This design was run with modified .lib files in place of the original ASAP7 PDK's. Gate delays, capacitances and power were changed (see the excerpt below), so these are not the results of the original ASAP7. The PDK's .lef, .gds and wire RC files are unchanged.

`config.mk`:
```
export PLATFORM = asap7
export DESIGN_NAME = mem_write_arbiter
export DESIGN_NICKNAME = d
export VERILOG_FILES = /design/src/rtl/mem_write_pkg.sv /design/src/rtl/mem_write_arbiter_rr_arbiter.sv /design/src/rtl/mem_write_arbiter.sv
export SDC_FILE = /design/constraint.sdc
export NUM_CORES = 1
export LEC_CHECK = 0
export BUFFER_PORTS_ARGS = -buffer_cell BUFx2_ASAP7_75t_R
export CELL_PAD_IN_SITES_DETAIL_PLACEMENT = 1
export CELL_PAD_IN_SITES_GLOBAL_PLACEMENT = 2
export CORE_MARGIN = 1
export CORE_UTILIZATION = 28
export CORNER = TC
export CTS_BUF_LIST = BUFx2_ASAP7_75t_R BUFx4_ASAP7_75t_R BUFx8_ASAP7_75t_R
export DETAILED_ROUTE_END_ITERATION = 10
export PLACE_DENSITY = 0.83
export RECOVER_POWER = 50
export SKIP_LAST_GASP = 1
export SYNTH_ARGS = -nofsm -noshare
export SYNTH_HDL_FRONTEND = slang
export SYNTH_SLANG_ARGS = --single-unit
export TC_NLDM_LIB_FILES = /design/modified/asap7sc7p5t_AO_RVT_TT_nldm_211120.lib /design/modified/asap7sc7p5t_INVBUF_RVT_TT_nldm_220122.lib /design/modified/asap7sc7p5t_OA_RVT_TT_nldm_211120.lib /design/modified/asap7sc7p5t_SIMPLE_RVT_TT_nldm_211120.lib /design/modified/asap7sc7p5t_SEQ_RVT_TT_nldm_220123.lib
```
`constraint.sdc`:
```
# times in ps, capacitances in fF
create_clock -name clk -period 450 [get_ports clk]
set_clock_uncertainty 15 [all_clocks]
set_input_delay 22.5 -clock clk [delete_from_list [all_inputs] [get_ports clk]]
set_output_delay 22.5 -clock clk [all_outputs]
set_load 2 [all_outputs]
```
`src/rtl/mem_write_pkg.sv`:
```
// Shared constants and helpers for the unified-memory write arbiter.
// Contents:
//   WIDTH_BYTE / WIDTH_HALF / WIDTH_WORD : legal write width codes
//   IO_STATUS_ADDR : read-only output-buffer availability register (writes discarded)
//   IO_OUT_ADDR    : flow-controlled output byte register
//   width_legal()   : true for a width code the memory understands
//   is_misaligned() : true for a half/word write not on its natural boundary
package mem_write_pkg;

   localparam logic [3:0]  WIDTH_BYTE     = 4'd1;
   localparam logic [3:0]  WIDTH_HALF     = 4'd2;
   localparam logic [3:0]  WIDTH_WORD     = 4'd4;

   localparam logic [31:0] IO_STATUS_ADDR = 32'h8000_0000;
   localparam logic [31:0] IO_OUT_ADDR    = 32'h8000_0004;

   function automatic logic width_legal(input logic [3:0] w);
      return (w == WIDTH_BYTE) || (w == WIDTH_HALF) || (w == WIDTH_WORD);
   endfunction

   function automatic logic is_misaligned(input logic [3:0] w, input logic [31:0] a);
      return ((w == WIDTH_HALF) && a[0]) || ((w == WIDTH_WORD) && (a[1:0] != 2'b00));
   endfunction

endpackage

```
`src/rtl/mem_write_arbiter_rr_arbiter.sv`:
```
// Combinational round-robin picker.
// Scans the eligible mask starting at ptr, wrapping modulo NUM_REQ, and grants the
// first eligible requester. The pointer register lives in the parent.
// Ports:
//   eligible  in  NUM_REQ  requesters that may be granted this cycle
//   ptr       in  2        highest-priority requester index (< NUM_REQ)
//   grant     out NUM_REQ  one-hot grant, or zero when nothing is eligible
//   grant_idx out 2        encoded index of the granted requester
//   grant_vld out 1        any requester granted
module rr_arbiter #(
   parameter int unsigned NUM_REQ = 2
) (
   input  logic [NUM_REQ-1:0] eligible,
   input  logic [1:0]         ptr,
   output logic [NUM_REQ-1:0] grant,
   output logic [1:0]         grant_idx,
   output logic               grant_vld
);

   int unsigned scan_idx;

   always_comb begin
      grant     = '0;
      grant_idx = 2'd0;
      grant_vld = 1'b0;
      scan_idx  = 0;
      for (int unsigned off = 0; off < NUM_REQ; off++) begin
         scan_idx = (32'(ptr) + off) % NUM_REQ;
         for (int unsigned i = 0; i < NUM_REQ; i++) begin
            if (!grant_vld && (i == scan_idx) && eligible[i]) begin
               grant[i]  = 1'b1;
               grant_idx = 2'(i);
               grant_vld = 1'b1;
            end
         end
      end
   end

endmodule

```
`src/rtl/mem_write_arbiter.sv`:
```
// Round-robin arbiter sharing the unified memory's single write port.
// The winning request is registered into a one-entry stage that drives the memory
// write port for exactly one cycle; the stage drains every cycle so one write per
// cycle is sustained. Writes to IO_OUT_ADDR are throttled by io_buffer_size_avai.
// Writes to IO_STATUS_ADDR and writes with an illegal width are accepted and dropped.
// Ports:
//   clk, reset (async, active-high)
//   req_valid/req_ready : per-requester handshake (ready one-hot or zero)
//   req_addr/req_width/req_data : packed per-requester fields, requester i in slice i
//   io_buffer_size_avai : free bytes in the output buffer
//   mem_write_en/width/addr/data : registered memory write port
//   grant_id : requester owning the write in the stage
//   busy     : any request pending or stage occupied
// Optional: define MEM_WRITE_ARB_MISALIGN_CHECK_EN to drop misaligned half/word
// writes and report them on err_misaligned / err_id.
module mem_write_arbiter
   import mem_write_pkg::*;
#(
   parameter int unsigned NUM_REQ        = 2,
   parameter logic [31:0] IO_STATUS_ADDR = mem_write_pkg::IO_STATUS_ADDR,
   parameter logic [31:0] IO_OUT_ADDR    = mem_write_pkg::IO_OUT_ADDR
) (
   input  logic                  clk,
   input  logic                  reset,
   input  logic [NUM_REQ-1:0]    req_valid,
   output logic [NUM_REQ-1:0]    req_ready,
   input  logic [NUM_REQ*32-1:0] req_addr,
   input  logic [NUM_REQ*4-1:0]  req_width,
   input  logic [NUM_REQ*32-1:0] req_data,
   input  logic [31:0]           io_buffer_size_avai,
   output logic                  mem_write_en,
   output logic [3:0]            mem_write_width,
   output logic [31:0]           mem_addr_write,
   output logic [31:0]           mem_write_data,
   output logic [1:0]            grant_id,
`ifdef MEM_WRITE_ARB_MISALIGN_CHECK_EN
   output logic                  err_misaligned,
   output logic [1:0]            err_id,
`endif
   output logic                  busy
);

   logic [NUM_REQ-1:0] eligible;
   logic [NUM_REQ-1:0] grant;
   logic [1:0]         win_idx;
   logic               win_vld;
   logic [31:0]        win_addr;
   logic [3:0]         win_width;
   logic [31:0]        win_data;
   logic               xfer;
   logic               discard;
   logic               stage_io;

   logic [1:0]  ptr_q, ptr_d;
   logic        vld_q, vld_d;
   logic [3:0]  width_q, width_d;
   logic [31:0] addr_q, addr_d;
   logic [31:0] data_q, data_d;
   logic [1:0]  gid_q, gid_d;

   // The availability count lags one write: a byte sitting in the stage has not yet
   // been deducted, so a count of 1 is already spoken for.
   assign stage_io = vld_q && (addr_q == IO_OUT_ADDR);

   always_comb begin
      eligible = '0;
      for (int unsigned i = 0; i < NUM_REQ; i++) begin
         eligible[i] = req_valid[i] &&
                       !((req_addr[32*i +: 32] == IO_OUT_ADDR) &&
                         ((io_buffer_size_avai == 32'd0) ||
                          ((io_buffer_size_avai == 32'd1) && stage_io)));
      end
   end

   rr_arbiter #(
      .NUM_REQ (NUM_REQ)
   ) u_rr_arbiter (
      .eligible  (eligible),
      .ptr       (ptr_q),
      .grant     (grant),
      .grant_idx (win_idx),
      .grant_vld (win_vld)
   );

   always_comb begin
      win_addr  = '0;
      win_width = '0;
      win_data  = '0;
      for (int unsigned i = 0; i < NUM_REQ; i++) begin
         if (grant[i]) begin
            win_addr  = req_addr[32*i +: 32];
            win_width = req_width[4*i +: 4];
            win_data  = req_data[32*i +: 32];
         end
      end
   end

   assign req_ready = reset ? '0 : grant;
   assign xfer      = win_vld && !reset;

`ifdef MEM_WRITE_ARB_MISALIGN_CHECK_EN
   assign discard = (win_addr == IO_STATUS_ADDR) || !width_legal(win_width) ||
                    is_misaligned(win_width, win_addr);
`else
   assign discard = (win_addr == IO_STATUS_ADDR) || !width_legal(win_width);
`endif

   always_comb begin
      ptr_d   = ptr_q;
      vld_d   = xfer && !discard;
      width_d = width_q;
      addr_d  = addr_q;
      data_d  = data_q;
      gid_d   = gid_q;
      if (xfer) begin
         ptr_d = (32'(win_idx) == NUM_REQ - 1) ? 2'd0 : win_idx + 2'd1;
      end
      if (xfer && !discard) begin
         width_d = win_width;
         addr_d  = win_addr;
         data_d  = win_data;
         gid_d   = win_idx;
      end
   end

   always_ff @(posedge clk or posedge reset) begin
      if (reset) begin
         ptr_q   <= 2'd0;
         vld_q   <= 1'b0;
         width_q <= 4'd0;
         addr_q  <= 32'd0;
         data_q  <= 32'd0;
         gid_q   <= 2'd0;
      end else begin
         ptr_q   <= ptr_d;
         vld_q   <= vld_d;
         width_q <= width_d;
         addr_q  <= addr_d;
         data_q  <= data_d;
         gid_q   <= gid_d;
      end
   end

   assign mem_write_en    = vld_q;
   assign mem_write_width = width_q;
   assign mem_addr_write  = addr_q;
   assign mem_write_data  = data_q;
   assign grant_id        = gid_q;
   assign busy            = (|req_valid) || vld_q;

`ifdef MEM_WRITE_ARB_MISALIGN_CHECK_EN
   logic       err_q, err_d;
   logic [1:0] err_id_q, err_id_d;

   always_comb begin
      err_d    = xfer && is_misaligned(win_width, win_addr);
      err_id_d = err_d ? win_idx : err_id_q;
   end

   always_ff @(posedge clk or posedge reset) begin
      if (reset) begin
         err_q    <= 1'b0;
         err_id_q <= 2'd0;
      end else begin
         err_q    <= err_d;
         err_id_q <= err_id_d;
      end
   end

   assign err_misaligned = err_q;
   assign err_id         = err_id_q;
`endif

endmodule

```
`asap7_excerpts/config.mk`:
```
# From asap7/config.mk (excerpt)
# A value set with ?= is a default, which the design's own settings replace.
export DONT_USE_CELLS          = *x1p*_ASAP7* *xp*_ASAP7*
export DONT_USE_CELLS          += SDF* ICG*
export MIN_ROUTING_LAYER       ?= M2
export MIN_CLK_ROUTING_LAYER   ?= M4
export MAX_ROUTING_LAYER       ?= M7
```
`asap7_excerpts/tech.lef`:
```
# From asap7/lef/asap7_tech_1x_201209.lef (excerpt)
LAYER M2
  TYPE ROUTING ;
  DIRECTION HORIZONTAL ;
  WIDTH 0.018 ;
  PITCH 0.045 0.036 ;
END M2
LAYER M3
  TYPE ROUTING ;
  DIRECTION VERTICAL ;
  PITCH 0.036 ;
  WIDTH 0.018 ;
END M3
LAYER M4
  TYPE ROUTING ;
  DIRECTION HORIZONTAL ;
  PITCH 0.048 ;
  WIDTH 0.024 ;
END M4
LAYER M5
  TYPE ROUTING ;
  DIRECTION VERTICAL ;
  PITCH 0.048 ;
  WIDTH 0.024 ;
END M5
LAYER M6
  TYPE ROUTING ;
  DIRECTION HORIZONTAL ;
  PITCH 0.064 ;
  WIDTH 0.032 ;
END M6
LAYER M7
  TYPE ROUTING ;
  DIRECTION VERTICAL ;
  PITCH 0.064 ;
  WIDTH 0.032 ;
  TYPE ROUTING ;
  DIRECTION VERTICAL ;
END M7
# From asap7/lef/asap7sc7p5t_28_R_1x_220121a.lef (excerpt)
SITE asap7sc7p5t
  CLASS CORE ;
  SIZE 0.054 BY 0.270 ;
END asap7sc7p5t
```
`asap7_excerpts/setRC.tcl`:
```
# From asap7/setRC.tcl (excerpt)
# kohm/um and fF/um, for estimates until the routed wires are extracted.
set_layer_rc -layer M2 -resistance 4.62311E-02 -capacitance 1.84542E-01
set_layer_rc -layer M3 -resistance 3.63251E-02 -capacitance 1.53955E-01
set_layer_rc -layer M4 -resistance 2.03083E-02 -capacitance 1.89434E-01
set_layer_rc -layer M5 -resistance 1.93005E-02 -capacitance 1.71593E-01
set_layer_rc -layer M6 -resistance 1.18619E-02 -capacitance 1.76146E-01
set_layer_rc -layer M7 -resistance 1.25311E-02 -capacitance 1.47030E-01
set_wire_rc -signal -resistance 3.23151E-02 -capacitance 1.73323E-01
set_wire_rc -clock -resistance 5.13971E-02 -capacitance 1.44549E-01
```
`asap7_excerpts/modified/cells.lib`:
```
/* modified .lib (not the original values) */
/* An excerpt, not the whole library; the values are the modified ones that the flow read. Cells:
   for some kinds of gate, the type with the most instances after synthesis. It also covers part of
   the worst setup path after synthesis. Some of that path's arcs have their delay table, with only
   the index points near the path's slews and loads. Of an arc's conditions, only those that set its
   delay on the path are kept. The other tables are samples, cut to their first index points. Units
   and nominal conditions, the same in each file, are given once. Everything else is left out. */
/* /design/modified/asap7sc7p5t_AO_RVT_TT_nldm_211120.lib (modified) */
library (asap7sc7p5t_AO_RVT_TT_nldm_211120) {
  delay_model : table_lookup;
  capacitive_load_unit (1,ff);
  leakage_power_unit : "1pW";
  time_unit : "1ps";
  voltage_unit : "1V";
  input_threshold_pct_fall : 50;
  input_threshold_pct_rise : 50;
  nom_voltage : 0.7;
  output_threshold_pct_fall : 50;
  output_threshold_pct_rise : 50;
  slew_lower_threshold_pct_fall : 10;
  slew_lower_threshold_pct_rise : 10;
  slew_upper_threshold_pct_fall : 90;
  slew_upper_threshold_pct_rise : 90;
  lu_table_template (delay_template_7x7_x1) {
    variable_1 : input_net_transition;
    variable_2 : total_output_net_capacitance;
  }
  power_lut_template (power_template_7x7_x1) {
    variable_1 : input_transition_time;
    variable_2 : total_output_net_capacitance;
  }
  cell (AO21x1_ASAP7_75t_R) {
    area : 0.08748;
    pin (Y) {
      direction : output;
      function : "(A1 * A2) + (B)";
      max_capacitance : 46.08;
      timing () {
        related_pin : "A2";
        timing_sense : positive_unate;
        timing_type : combinational;
        cell_rise (delay_template_7x7_x1) {
          index_1 ("20, 40");
          index_2 ("0.72, 1.44, 2.88");
          values ( \
            "15.7051, 18.1342, 22.5983", \
            "18.6732, 21.1664, 25.7447" \
          );
        }
      }
    }
    pin (A1) {
      direction : input;
      capacitance : 0.417019;
      rise_capacitance : 0.417019;
      fall_capacitance : 0.410609;
    }
    pin (A2) {
      direction : input;
      capacitance : 0.427515;
      rise_capacitance : 0.427515;
      fall_capacitance : 0.427207;
    }
    pin (B) {
      direction : input;
      capacitance : 0.428053;
      rise_capacitance : 0.423382;
      fall_capacitance : 0.428053;
    }
  }
  cell (AOI22x1_ASAP7_75t_R) {
    area : 0.1458;
    leakage_power () {
      value : 232.771;
    }
    pin (Y) {
      direction : output;
      function : "(!A1 * !B1) + (!A1 * !B2) + (!A2 * !B1) + (!A2 * !B2)";
      max_capacitance : 46.08;
      internal_power () {
        related_pin : "B2";
        when : "(!A1 * !A2 * B1)";
        rise_power (power_template_7x7_x1) {
          index_1 ("5, 10");
          index_2 ("0.72, 1.44, 2.88");
          values ( \
            "0.374436, 0.377969, 0.381139", \
            "0.367231, 0.371603, 0.376203" \
          );
        }
      }
    }
    pin (A1) {
      direction : input;
      capacitance : 0.803438;
      rise_capacitance : 0.803438;
      fall_capacitance : 0.790268;
    }
    pin (A2) {
      direction : input;
      capacitance : 0.904103;
      rise_capacitance : 0.904058;
      fall_capacitance : 0.904103;
    }
    pin (B1) {
      direction : input;
      capacitance : 0.733091;
      rise_capacitance : 0.733091;
      fall_capacitance : 0.732384;
    }
    pin (B2) {
      direction : input;
      capacitance : 0.841013;
      rise_capacitance : 0.830505;
      fall_capacitance : 0.841013;
    }
  }
}
/* /design/modified/asap7sc7p5t_INVBUF_RVT_TT_nldm_220122.lib (modified) */
library (asap7sc7p5t_INVBUF_RVT_TT_nldm_211120) {
  lu_table_template (delay_template_7x7_x1) {
    variable_1 : input_net_transition;
    variable_2 : total_output_net_capacitance;
  }
  power_lut_template (power_template_7x7_x1) {
    variable_1 : input_transition_time;
    variable_2 : total_output_net_capacitance;
  }
  cell (BUFx2_ASAP7_75t_R) {
    area : 0.0729;
    leakage_power () {
      value : 283.766;
    }
    pin (Y) {
      direction : output;
      function : "A";
      max_capacitance : 92.16;
      timing () {
        related_pin : "A";
        timing_sense : positive_unate;
        timing_type : combinational;
        cell_fall (delay_template_7x7_x1) {
          index_1 ("20, 40, 80");
          index_2 ("2.88, 5.76");
          values ( \
            "33.7921, 40.3395", \
            "42.1112, 48.7692", \
            "53.6063, 60.607" \
          );
        }
      }
    }
    pin (A) {
      direction : input;
      capacitance : 0.406052;
      rise_capacitance : 0.406052;
      fall_capacitance : 0.406015;
    }
  }
  cell (INVx1_ASAP7_75t_R) {
    area : 0.04374;
    leakage_power () {
      value : 62.9253;
    }
    pin (Y) {
      direction : output;
      function : "!A";
      max_capacitance : 46.08;
      timing () {
        related_pin : "A";
        timing_sense : negative_unate;
        timing_type : combinational;
        cell_rise (delay_template_7x7_x1) {
          index_1 ("5, 10, 20");
          index_2 ("0.72, 1.44");
          values ( \
            "7.39065, 10.5301", \
            "9.30832, 12.429", \
            "12.4047, 16.3374" \
          );
        }
      }
      internal_power () {
        related_pin : "A";
        rise_power (power_template_7x7_x1) {
          index_1 ("5, 10");
          index_2 ("0.72, 1.44");
          values ( \
            "0.116713, 0.119767", \
            "0.111588, 0.114468" \
          );
        }
      }
    }
    pin (A) {
      direction : input;
      capacitance : 0.52074;
      rise_capacitance : 0.52074;
      fall_capacitance : 0.520503;
    }
  }
}
/* /design/modified/asap7sc7p5t_OA_RVT_TT_nldm_211120.lib (modified) */
library (asap7sc7p5t_OA_RVT_TT_nldm_211120) {
  lu_table_template (delay_template_7x7_x1) {
    variable_1 : input_net_transition;
    variable_2 : total_output_net_capacitance;
  }
  cell (OA21x2_ASAP7_75t_R) {
    area : 0.10206;
    leakage_power () {
      value : 234.725;
    }
    pin (Y) {
      direction : output;
      function : "(A1 * B) + (A2 * B)";
      max_capacitance : 92.16;
    }
    pin (A1) {
      direction : input;
      capacitance : 0.410466;
      rise_capacitance : 0.404887;
      fall_capacitance : 0.410466;
    }
    pin (A2) {
      direction : input;
      capacitance : 0.432819;
      rise_capacitance : 0.432104;
      fall_capacitance : 0.432819;
    }
    pin (B) {
      direction : input;
      capacitance : 0.423764;
      rise_capacitance : 0.423764;
      fall_capacitance : 0.418182;
    }
  }
  cell (OA221x2_ASAP7_75t_R) {
    area : 0.23328;
    pin (Y) {
      direction : output;
      function : "(A1 * B1 * C) + (A1 * B2 * C) + (A2 * B1 * C) + (A2 * B2 * C)";
      max_capacitance : 92.16;
      timing () {
        related_pin : "B2";
        timing_sense : positive_unate;
        timing_type : combinational;
        when : "(A1 * !A2 * !B1 * C)";
        cell_rise (delay_template_7x7_x1) {
          index_1 ("20, 40");
          index_2 ("2.88, 5.76");
          values ( \
            "31.2781, 38.3362", \
            "35.6225, 42.812" \
          );
        }
      }
    }
    pin (A1) {
      direction : input;
      capacitance : 0.64088;
      rise_capacitance : 0.64088;
      fall_capacitance : 0.634557;
    }
    pin (A2) {
      direction : input;
      capacitance : 0.686799;
      rise_capacitance : 0.686799;
      fall_capacitance : 0.674944;
    }
    pin (B1) {
      direction : input;
      capacitance : 0.62722;
      rise_capacitance : 0.62722;
      fall_capacitance : 0.62175;
    }
    pin (B2) {
      direction : input;
      capacitance : 0.675291;
      rise_capacitance : 0.675291;
      fall_capacitance : 0.664548;
    }
    pin (C) {
      direction : input;
      capacitance : 0.664612;
      rise_capacitance : 0.66422;
      fall_capacitance : 0.664612;
    }
  }
}
/* /design/modified/asap7sc7p5t_SIMPLE_RVT_TT_nldm_211120.lib (modified) */
library (asap7sc7p5t_SIMPLE_RVT_TT_nldm_211120) {
  lu_table_template (delay_template_7x7_x1) {
    variable_1 : input_net_transition;
    variable_2 : total_output_net_capacitance;
  }
  cell (AND4x1_ASAP7_75t_R) {
    area : 0.10206;
    leakage_power () {
      value : 210.973;
    }
    pin (Y) {
      direction : output;
      function : "(A * B * C * D)";
      max_capacitance : 46.08;
      timing () {
        related_pin : "D";
        timing_sense : positive_unate;
        timing_type : combinational;
        cell_rise (delay_template_7x7_x1) {
          index_1 ("5, 10, 20, 40");
          index_2 ("1.44, 2.88");
          values ( \
            "25.6492, 30.9589", \
            "26.3392, 31.6448", \
            "27.5185, 32.8205", \
            "29.5369, 34.8574" \
          );
        }
      }
    }
    pin (A) {
      direction : input;
      capacitance : 0.445965;
      rise_capacitance : 0.445097;
      fall_capacitance : 0.445965;
    }
    pin (B) {
      direction : input;
      capacitance : 0.414391;
      rise_capacitance : 0.414391;
      fall_capacitance : 0.405877;
    }
    pin (C) {
      direction : input;
      capacitance : 0.411978;
      rise_capacitance : 0.411978;
      fall_capacitance : 0.402067;
    }
    pin (D) {
      direction : input;
      capacitance : 0.425834;
      rise_capacitance : 0.425834;
      fall_capacitance : 0.416102;
    }
  }
  cell (NAND2x1_ASAP7_75t_R) {
    area : 0.08748;
    leakage_power () {
      value : 121.343;
    }
    pin (Y) {
      direction : output;
      function : "(!A) + (!B)";
      max_capacitance : 46.08;
    }
    pin (A) {
      direction : input;
      capacitance : 0.831754;
      rise_capacitance : 0.831754;
      fall_capacitance : 0.801336;
    }
    pin (B) {
      direction : input;
      capacitance : 0.831878;
      rise_capacitance : 0.830628;
      fall_capacitance : 0.831878;
    }
  }
  cell (NAND2x2_ASAP7_75t_R) {
    area : 0.1458;
    pin (Y) {
      direction : output;
      function : "(!A) + (!B)";
      max_capacitance : 92.16;
      timing () {
        related_pin : "B";
        timing_sense : negative_unate;
        timing_type : combinational;
        cell_rise (delay_template_7x7_x1) {
          index_1 ("10, 20");
          index_2 ("2.88, 5.76");
          values ( \
            "10.0093, 14.4168", \
            "12.6895, 17.1011" \
          );
        }
      }
    }
    pin (A) {
      direction : input;
      capacitance : 1.61452;
      rise_capacitance : 1.61452;
      fall_capacitance : 1.55193;
    }
    pin (B) {
      direction : input;
      capacitance : 1.7132;
      rise_capacitance : 1.71204;
      fall_capacitance : 1.7132;
    }
  }
  cell (NOR2x1_ASAP7_75t_R) {
    area : 0.08748;
    leakage_power () {
      value : 93.5516;
    }
    pin (Y) {
      direction : output;
      function : "(!A * !B)";
      max_capacitance : 46.08;
    }
    pin (A) {
      direction : input;
      capacitance : 0.871183;
      rise_capacitance : 0.838456;
      fall_capacitance : 0.871183;
    }
    pin (B) {
      direction : input;
      capacitance : 0.884947;
      rise_capacitance : 0.884947;
      fall_capacitance : 0.882798;
    }
  }
  cell (NOR3x1_ASAP7_75t_R) {
    area : 0.16038;
    pin (Y) {
      direction : output;
      function : "(!A * !B * !C)";
      max_capacitance : 46.08;
      timing () {
        related_pin : "A";
        timing_sense : negative_unate;
        timing_type : combinational;
        cell_fall (delay_template_7x7_x1) {
          index_1 ("20, 40");
          index_2 ("0.72, 1.44");
          values ( \
            "16.2087, 19.9817", \
            "21.1039, 26.0928" \
          );
        }
      }
    }
    pin (A) {
      direction : input;
      capacitance : 1.14478;
      rise_capacitance : 1.14478;
      fall_capacitance : 1.1421;
    }
    pin (B) {
      direction : input;
      capacitance : 1.11204;
      rise_capacitance : 1.06746;
      fall_capacitance : 1.11204;
    }
    pin (C) {
      direction : input;
      capacitance : 1.07462;
      rise_capacitance : 1.02534;
      fall_capacitance : 1.07462;
    }
  }
  cell (OR4x1_ASAP7_75t_R) {
    area : 0.10206;
    leakage_power () {
      value : 172.324;
    }
    pin (Y) {
      direction : output;
      function : "(A) + (B) + (C) + (D)";
      max_capacitance : 46.08;
    }
    pin (A) {
      direction : input;
      capacitance : 0.584252;
      rise_capacitance : 0.584252;
      fall_capacitance : 0.580648;
    }
    pin (B) {
      direction : input;
      capacitance : 0.540818;
      rise_capacitance : 0.530253;
      fall_capacitance : 0.540818;
    }
    pin (C) {
      direction : input;
      capacitance : 0.536821;
      rise_capacitance : 0.526288;
      fall_capacitance : 0.536821;
    }
    pin (D) {
      direction : input;
      capacitance : 0.555887;
      rise_capacitance : 0.543696;
      fall_capacitance : 0.555887;
    }
  }
  cell (OR5x1_ASAP7_75t_R) {
    area : 0.11664;
    pin (Y) {
      direction : output;
      function : "(A) + (B) + (C) + (D) + (E)";
      max_capacitance : 46.08;
      timing () {
        related_pin : "E";
        timing_sense : positive_unate;
        timing_type : combinational;
        cell_fall (delay_template_7x7_x1) {
          index_1 ("5, 10, 20, 40");
          index_2 ("0.72, 1.44, 2.88");
          values ( \
            "34.5254, 37.9892, 43.4946", \
            "35.3629, 38.7988, 44.336", \
            "36.7952, 40.2351, 45.7678", \
            "39.2505, 42.7008, 48.2256" \
          );
        }
      }
    }
    pin (A) {
      direction : input;
      capacitance : 0.506328;
      rise_capacitance : 0.506328;
      fall_capacitance : 0.504991;
    }
    pin (B) {
      direction : input;
      capacitance : 0.460274;
      rise_capacitance : 0.448993;
      fall_capacitance : 0.460274;
    }
    pin (C) {
      direction : input;
      capacitance : 0.458646;
      rise_capacitance : 0.447042;
      fall_capacitance : 0.458646;
    }
    pin (D) {
      direction : input;
      capacitance : 0.459263;
      rise_capacitance : 0.4479;
      fall_capacitance : 0.459263;
    }
    pin (E) {
      direction : input;
      capacitance : 0.495825;
      rise_capacitance : 0.483639;
      fall_capacitance : 0.495825;
    }
  }
  cell (TIEHIx1_ASAP7_75t_R) {
    area : 0.04374;
    leakage_power () {
      value : 1.58707;
    }
    pin (H) {
      direction : output;
      function : "1";
    }
  }
  cell (XNOR2x2_ASAP7_75t_R) {
    area : 0.16038;
    leakage_power () {
      value : 331.152;
    }
    pin (Y) {
      direction : output;
      function : "(A * B) + (!A * !B)";
      max_capacitance : 92.16;
      timing () {
        related_pin : "A";
        timing_sense : positive_unate;
        timing_type : combinational;
        when : "B";
        cell_rise (delay_template_7x7_x1) {
          index_1 ("5, 10, 20");
          index_2 ("1.44, 2.88");
          values ( \
            "17.4284, 20.3697", \
            "18.3473, 21.2882", \
            "20.1366, 23.0677" \
          );
        }
      }
    }
    pin (A) {
      direction : input;
      capacitance : 0.719765;
      rise_capacitance : 0.716611;
      fall_capacitance : 0.719765;
    }
    pin (B) {
      direction : input;
      capacitance : 0.695858;
      rise_capacitance : 0.695858;
      fall_capacitance : 0.61847;
    }
  }
}
/* /design/modified/asap7sc7p5t_SEQ_RVT_TT_nldm_220123.lib (modified) */
library (asap7sc7p5t_SEQ_RVT_TT_nldm_220123) {
  lu_table_template (delay_template_7x7) {
    variable_1 : input_net_transition;
    variable_2 : total_output_net_capacitance;
  }
  power_lut_template (passive_power_template_7x1) {
    variable_1 : input_transition_time;
  }
  cell (DFFASRHQNx1_ASAP7_75t_R) {
    area : 0.37908;
    leakage_power () {
      value : 369.35;
    }
    pin (QN) {
      direction : output;
      function : "IQN";
      max_capacitance : 46.08;
      timing () {
        related_pin : "CLK";
        timing_sense : non_unate;
        timing_type : rising_edge;
        cell_rise (delay_template_7x7) {
          index_1 ("5, 10");
          index_2 ("1.44, 2.88");
          values ( \
            "41.225, 47.4512", \
            "42.4828, 48.7132" \
          );
        }
      }
    }
    pin (CLK) {
      direction : input;
      capacitance : 0.333287;
      rise_capacitance : 0.333287;
      fall_capacitance : 0.331989;
      internal_power () {
        when : "(!D * !RESETN * !SETN * !QN)";
        rise_power (passive_power_template_7x1) {
          index_1 ("5, 10");
          values ( \
            "0.269684, 0.266749" \
          );
        }
      }
    }
    pin (D) {
      direction : input;
      capacitance : 0.404409;
      rise_capacitance : 0.404409;
      fall_capacitance : 0.402304;
    }
    pin (RESETN) {
      direction : input;
      capacitance : 0.532649;
      rise_capacitance : 0.532649;
      fall_capacitance : 0.530873;
    }
    pin (SETN) {
      direction : input;
      capacitance : 0.777204;
      rise_capacitance : 0.775613;
      fall_capacitance : 0.777204;
    }
    ff (IQN,IQNN) {
      clear : "!SETN";
      clocked_on : "CLK";
      next_state : "!D";
      preset : "!RESETN";
    }
  }
}
```
(results with the modified .lib)
Yosys cells after proc, flatten, opt, wreduce, memory -nomap -nowiden:

Cells that the tools add are included.

* input port bits: 172
* word-level logic and storage cells: 67
* output and inout port bits: 74
* flip-flop bits (word level): 72

* mux-type cells: 18
* reduce and logical (&&, ||, !) cells: 32
* eq/ne operators: 9
* $add $sub $neg: 2

Operators by type and width (count)
* == test 32 bit, second input constant: 4
* 2-to-1 mux 32 bit: 4
* logical NOT 32 bit: 3
* == test 32 x 1 -> 1 bit, second input constant: 1
* logical AND 1 bit: 15
* 2-to-1 mux 1 bit: 11
* logical NOT 1 bit: 8
* 2-to-1 mux 4 bit: 2
* logical OR 1 bit: 5
* == test 4 x 1 -> 1 bit, second input constant: 1
* == test 4 x 2 -> 1 bit, second input constant: 1
* == test 4 x 3 -> 1 bit, second input constant: 1
* adder 1 bit, second input constant: 2
* == test 2 x 1 -> 1 bit, second input constant: 1
* 2-to-1 mux 2 bit: 1
* OR reduction 2 bit: 1

Longest topological paths before layout:

* depth in word-level cells: 29
* depth in mapped cells: 14
* gate-level depth less buffers: 10

Cells and area by module:

A second synthesis with hierarchy kept.

* cell total of the unflattened synthesis: 543
* area total of the unflattened synthesis: 74.475 µm²

Modules (own cells, without submodules)
* mem_write_arbiter: instances 1, area an instance 73.746 µm², sequential area each 27.673 µm², cells each 535
* rr_arbiter: instances 1, area an instance 0.729 µm², sequential area each 0.000 µm², cells each 8

Worst setup path before layout:

Ideal clock, no wire load.

* path kind: register to register
* from: reg addr_q[8] (netlist: mem_addr_write[8])
* to: reg gid_q[0] (netlist: grant_id[0])
* period minus slack after synthesis: 440.1 ps
* cell stages (with the launch flop): 15
* arrival: 411.5 ps
* path slack: 9.9 ps
* required time: 421.4 ps
* cells stage by stage: DFFASRHQNx1 AND4x1 AND5x1 AND4x1 OA221x2 NOR3x1 BUFx2 AO22x1 OR5x1 OR5x1 BUFx3 NAND2x2 BUFx4f AO21x1 BUFx3

* cells in the longest elaborated chain, start to end: 29

RTL lines
* start, declared: RTL line mem_write_arbiter.sv:57 `logic [31:0] addr_q, addr_d;`
* start signal, assigned: RTL line mem_write_arbiter.sv:138 `addr_q <= addr_d;`
* == test 32 bit *: RTL line mem_write_arbiter.sv:63 `assign stage_io = vld_q && (addr_q == IO_OUT_ADDR);`
* logical AND 1 bit *: RTL line mem_write_arbiter.sv:63
* logical AND 1 bit *: RTL line mem_write_arbiter.sv:71 `((io_buffer_size_avai == 32'd1) && stage_io)));`
* logical OR 1 bit *: RTL line mem_write_arbiter.sv:70 `((io_buffer_size_avai == 32'd0) ||`
* logical AND 1 bit: RTL line mem_write_arbiter.sv:69 `!((req_addr[32*i +: 32] == IO_OUT_ADDR) &&`
* logical NOT 1 bit: RTL line mem_write_arbiter.sv:69
* logical AND 1 bit: RTL line mem_write_arbiter.sv:68 `eligible[i] = req_valid[i] &&`
* logical AND 1 bit: RTL line mem_write_arbiter_rr_arbiter.sv:30 `if (!grant_vld && (i == scan_idx) && eligible[i]) begin`
* (+12 left out)
* 2-to-1 mux 1 bit: RTL line mem_write_arbiter_rr_arbiter.sv:30
* 2-to-1 mux 4 bit: RTL line mem_write_arbiter.sv:90 `if (grant[i]) begin`
* == test 4 x 1 -> 1 bit or == test 4 x 2 -> 1 bit (tied branches): RTL line mem_write_pkg.sv:18 `return (w == WIDTH_BYTE) || (w == WIDTH_HALF) || (w == WIDTH_WORD);`
* logical OR 1 bit (2 in a row): RTL line mem_write_pkg.sv:18
* logical NOT 1 bit: RTL line mem_write_arbiter.sv:105 `assign discard = (win_addr == IO_STATUS_ADDR) || !width_legal(win_width);`
* logical OR 1 bit: RTL line mem_write_arbiter.sv:105
* logical NOT 1 bit: RTL line mem_write_arbiter.sv:118 `if (xfer && !discard) begin`
* logical AND 1 bit: RTL line mem_write_arbiter.sv:118
* end signal, assigned: RTL line mem_write_arbiter.sv:140 `gid_q <= gid_d;`
* end, declared: RTL line mem_write_arbiter.sv:59 `logic [1:0] gid_q, gid_d;`

Every way passes the cells marked *; elsewhere a longest branch is shown, timed or not.
A chain may end at the register's enable or synchronous reset.

Final worst setup path:

* from: reg addr_q[22] (netlist: mem_addr_write[22])
* to: reg gid_q[0] (netlist: grant_id[0])

Same word-level chain as after synthesis.

The excerpt's cells in the synthesized netlist:

Instances and area
* INVx1: count 80, total area 3.499 µm²
* DFFASRHQNx1: count 71, total area 26.915 µm²
* AOI22x1: count 66, total area 9.623 µm²
* OR4x1: count 30, total area 3.062 µm²
* NOR2x1: count 25, total area 2.187 µm²
* BUFx2: count 24, total area 1.750 µm²
* OA21x2: count 12, total area 1.225 µm²
* AND4x1: count 9, total area 0.919 µm²
* OR5x1: count 7, total area 0.816 µm²
* NAND2x1: count 5, total area 0.437 µm²
* NOR3x1: count 3, total area 0.481 µm²
* AO21x1: count 3, total area 0.262 µm²
* OA221x2: count 1, total area 0.233 µm²
* XNOR2x2: count 1, total area 0.160 µm²
* NAND2x2: count 1, total area 0.146 µm²
* TIEHIx1: count 1, total area 0.044 µm²
* types not in the excerpt (21): count 136, total area 19.698 µm²
* total: count 475, total area 71.457 µm²

Slew, load and delay along the worst setup path after synthesis:

Ideal clock, no wire load.

* path kind: register to register
* launch clock arrival: 0.0 ps

Arc by arc
* DFFASRHQNx1: pins CLK->QN, edges rise->rise, input slew 0.0 ps, output load 1.76 fF, arc delay 41.3 ps, output arrival 41.3 ps
* AND4x1: pins C->Y, edges rise->rise, input slew 21.3 ps, output load 0.38 fF, arc delay 23.0 ps, output arrival 64.3 ps
* AND5x1: pins E->Y, edges rise->rise, input slew 8.9 ps, output load 0.43 fF, arc delay 30.1 ps, output arrival 94.4 ps
* AND4x1: pins D->Y, edges rise->rise, input slew 10.9 ps, output load 2.35 fF, arc delay 29.8 ps, output arrival 124.2 ps
* OA221x2: pins B2->Y, edges rise->rise, input slew 21.7 ps, output load 3.25 fF, arc delay 32.5 ps, output arrival 156.7 ps
* NOR3x1: pins A->Y, edges rise->fall, input slew 21.5 ps, output load 1.29 fF, arc delay 19.6 ps, output arrival 176.4 ps
* BUFx2: pins A->Y, edges fall->fall, input slew 26.4 ps, output load 3.20 fF, arc delay 37.2 ps, output arrival 213.6 ps
* AO22x1: pins B2->Y, edges fall->fall, input slew 19.8 ps, output load 0.46 fF, arc delay 20.2 ps, output arrival 233.8 ps
* OR5x1: pins C->Y, edges fall->fall, input slew 7.1 ps, output load 0.50 fF, arc delay 32.0 ps, output arrival 265.7 ps
* OR5x1: pins E->Y, edges fall->fall, input slew 11.0 ps, output load 0.48 fF, arc delay 34.4 ps, output arrival 300.1 ps
* BUFx3: pins A->Y, edges fall->fall, input slew 10.9 ps, output load 4.54 fF, arc delay 29.1 ps, output arrival 329.2 ps
* NAND2x2: pins B->Y, edges fall->rise, input slew 18.7 ps, output load 3.56 fF, arc delay 13.4 ps, output arrival 342.6 ps
* BUFx4f: pins A->Y, edges rise->rise, input slew 24.2 ps, output load 7.67 fF, arc delay 35.1 ps, output arrival 377.6 ps
* AO21x1: pins A2->Y, edges rise->rise, input slew 26.5 ps, output load 0.48 fF, arc delay 15.8 ps, output arrival 393.5 ps
* BUFx3: pins A->Y, edges rise->rise, input slew 7.0 ps, output load 0.40 fF, arc delay 18.0 ps, output arrival 411.5 ps

* arrival: 411.5 ps
* required time: 421.4 ps
* path slack: 9.9 ps

(results with the modified .lib)
==> impl_metrics.csv <==
group,metric,value,unit
outcome,status,"finished, violations left",
outcome,violations,"max-slew violations",
detailed_routing,drtIter0Drc,153,
die,core-area,249,µm²
worst_setup_path,required,499,ps
synth,synth_seq_cells,71,
power,power_frac_seq,0.388,
worst_setup_path,crit_type,"reg2reg",
die,die_width,18.0,µm
timing,fin_crit,446,ps
power,power.switching,0.000390,W
timing,relSlewSlack,-0.0393,
global_routing,first_global_vias,7721,
place,gp_congestion,0.602,
synth,synth_area,71.5,µm²
power,internal_power,0.000626,W
detailed_routing,wirelength,3220,µm
timing,period_share,0.991,
worst_setup_path,arrival,495,ps
timing,slew_viol_final,42,
detailed_routing,m3WireLength,1640,µm
synth,seq_area_frac_synth,0.377,
die,io_pins,246,
clock_network,cts.sinks,71,
detailed_routing,wl_m4,318,µm
clock_network,worstSkewPairLatency,77,ps
timing,rsz0062_at_grt,"yes",
timing,fmax,2240,MHz
place,dp_cells,965,
clock_network,h-tree-depth,3,
synth,synth_top_area_cell,"DFFASRHQNx1",
detailed_routing,wl_per_cell,2.51,µm
synth,ys_warn_count,1,
power,power_frac_clock,0.086,
layout,nets,1335,
detailed_routing,route.detailed.drc,0,
worst_setup_path,worst-path-max-fanout,15,
layout,final_cells,1284,
clock_network,cts_buffer_depth,2,
layout,antenna_cells,0,
clock_network,cts_tree,"built",
global_routing,grt_pass1_wl,4280,µm
timing,tightest_slew,333,ps
synth,syn_inst,475,
die,fp.dieH,18.0,µm
worst_setup_path,end_kind,"flop",
detailed_routing,wl_m2,1130,µm
global_routing,grt_overflow_total,0,
power,pwr-share-comb,0.526,
power,p_leak,177,nW
detailed_routing,firstDrtPassIters,4,
clock_network,cts.clk_slew.worst_paths,25,ps
power,ir_worst_vdd,3130,µV
place,numPortBuffers,244,
timing,finalHoldViolCount,0,
die,rows,58,
global_routing,gr-usage-all-layers,0.105,
worst_setup_path,startpoint_type,"flop",
hold_path,hold_class,"in2reg",
global_routing,grt_max_degree,71,
layout,fin_util,0.510,
power,power.density,7980,nW/µm²
place,dp_hpwl,2070,µm
layout,layout-drive-gt1-share,0.602,
timing,setup_viol,0,
clock_network,numCtsBuffers,9,
detailed_routing,vias,8520,
clock_network,cts_root_buffer,"BUFx4",
power,p_sw_frac,0.384,
synth,avgSynthCellArea,0.150,µm²
detailed_routing,vias_per_cell,6.64,
die,die_area,323,µm²
detailed_routing,postRouteAntennaNets,0,
synth,yosys-top-cells-area,"DFFASRHQNx1, AOI221x1, AOI22x1",
run,cap_violations,0,
synth,ys_types,37,
layout,areaGrowthSynthToFinish,78.0,%
synth,synth_top_area_share,0.377,
die,start_util,0.286,
power by group through the flow:
| stage | Clock (W) | Sequential [W] | Combinational, W |
|---|---|---|---|
| detailed placement | 0 | 0.000396 | 0.000472 |
| CTS | 0.0000887 | 0.000390 | 0.000502 |
| floorplan | 0 | 0.000397 | 0.000251 |
| global placement | 0 | 0.000396 | 0.000468 |
| global route | 0.0000942 | 0.000400 | 0.000561 |
| finish | 0.0000874 | 0.000394 | 0.000535 |
placed cells by master, fill, tap and decap left out, types with 14 or more instances in the layout:
master,Yosys,routed
BUFx2,24,535
BUFx3,9,92
INVx1,80,80
DFFASRHQNx1,71,71
TIEHIx1,1,71
AOI22x1,66,66
AOI221x1,48,48
OR4x1,30,29
NOR2x1,25,25
AO22x1,20,20
BUFx6f,1,14
cells in the mapped netlist:
library cell / instances
AND2x2: 7
OAI22x1: 1
INVx1: 80
OR4x1: 30
AND3x1: 8
OA21x2: 12
OA221x2: 1
TIELOx1: 1
AO31x2: 1
BUFx4f: 7
NAND2x2: 1
AOI211x1: 1
AND4x1: 9
AO211x2: 1
AO221x1: 1
DFFASRHQNx1: 71
AOI21x1: 7
AND5x1: 4
NOR3x1: 3
NAND2x1: 5
AO22x1: 20
OA33x2: 1
OA22x2: 1
OA211x2: 1
OR3x1: 6
TIEHIx1: 1
AOI221x1: 48
BUFx2: 24
OR5x1: 7
XNOR2x2: 1
NOR2x1: 25
AOI22x1: 66
AO21x1: 3
NAND3x1: 2
OR2x2: 8
BUFx3: 9
BUFx6f: 1
state kept, by name (all words and copies together) (netlist names):
| name | flops |
|---|---|
| mem_addr_write | 32 |
| mem_write_data | 32 |
| mem_write_width | 4 |
| grant_id | 1 |
| mem_write_en | 1 |
| ptr_q | 1 |
logic make-up (layout without fill, tap and decap cells):
logic type,after synthesis,after routing,synth area share
flops,71,71,0.377
buf+inv,121,742,0.0979
xor+xnor,1,1,0.00224
other cells,2,72,0.00122
simple gates,115,116,0.159
compound gates,165,166,0.363
stage by stage:
| step | hold slack [ps] | setup WS, ps | TNS (ps) | area (µm²) | total power (W) |
|---|---|---|---|---|---|
| 6_report | 3.71 | 4.12 | 0 | 127 | 0.00102 |
| 2_1_floorplan | 13.6 | 9.94 | 0 | 74.5 | 0.000648 |
| 3_5_place_dp | 21.9 | -12.7 | -353 | 102 | 0.000868 |
| 5_1_grt | -1.04 | -5.42 | -80.1 | 127 | 0.00106 |
| 4_1_cts | -45.9 | -3.97 | -44.3 | 118 | 0.000981 |
| 3_3_place_gp | 22.2 | -11.0 | -148 | 102 | 0.000863 |
path summary, 6_finish.rpt:
kind                                    start                 end  slack, ps  depth (start not counted)
max                        mem_addr_write[22]         grant_id[0]          4                         12
min                              req_data[24]  mem_write_data[24]          4                          5
max reg2reg                mem_addr_write[22]         grant_id[0]          4                         12
min reg2reg                mem_write_data[13]  mem_write_data[13]         23                          1
max in group asynchronous               reset  mem_addr_write[28]        256                          5
min in group asynchronous               reset            ptr_q[0]         14                          5
worst max-delay path: stages, from the launching register on:
cell	delay [ps]
DFFASRHQNx1	45
AND4x1	26
AND4x1	27
AND4x2	31
OA221x2	34
NOR3x2	24
BUFx2	41
AO22x1	21
OR5x1	37
OR5x1	44
NAND2x2	23
BUFx6f	42
AO21x1	18
per-layer routing:
metal | global-route usage | up-vias
M7 | 0 | -
M3 | 0.219 | 644
M4 | 0.0370 | 137
M6 | 0 | 0
M5 | 0.0271 | 4
M2 | 0.228 | 4631
M1 | - | 3104
repair_timing:
item | 4_1_cts | 5_1_grt
pin swaps | 1 | 15
hold buffers | 198 | 88
resized for setup | 2 | 32
cloned | 0 | 9
endpoints found under the setup margin | 24 | 63
setup buffers | 2 | 6
hold endpoints to repair | 69 | 43
layout make-up:
type,count,area (µm²)
Sequential cell,71,26.9
Timing Repair Buffer,646,50.8
Inverter,80,3.50
Tap cell,116,3.38
Fill cell,1857,122
Clock buffer,12,1.14
Clock inverter,4,0.248
Multi-Input combinational cell,283,38.1
Tie cell,72,3.15
No activity file was read; power rests on OpenSTA's default activity.
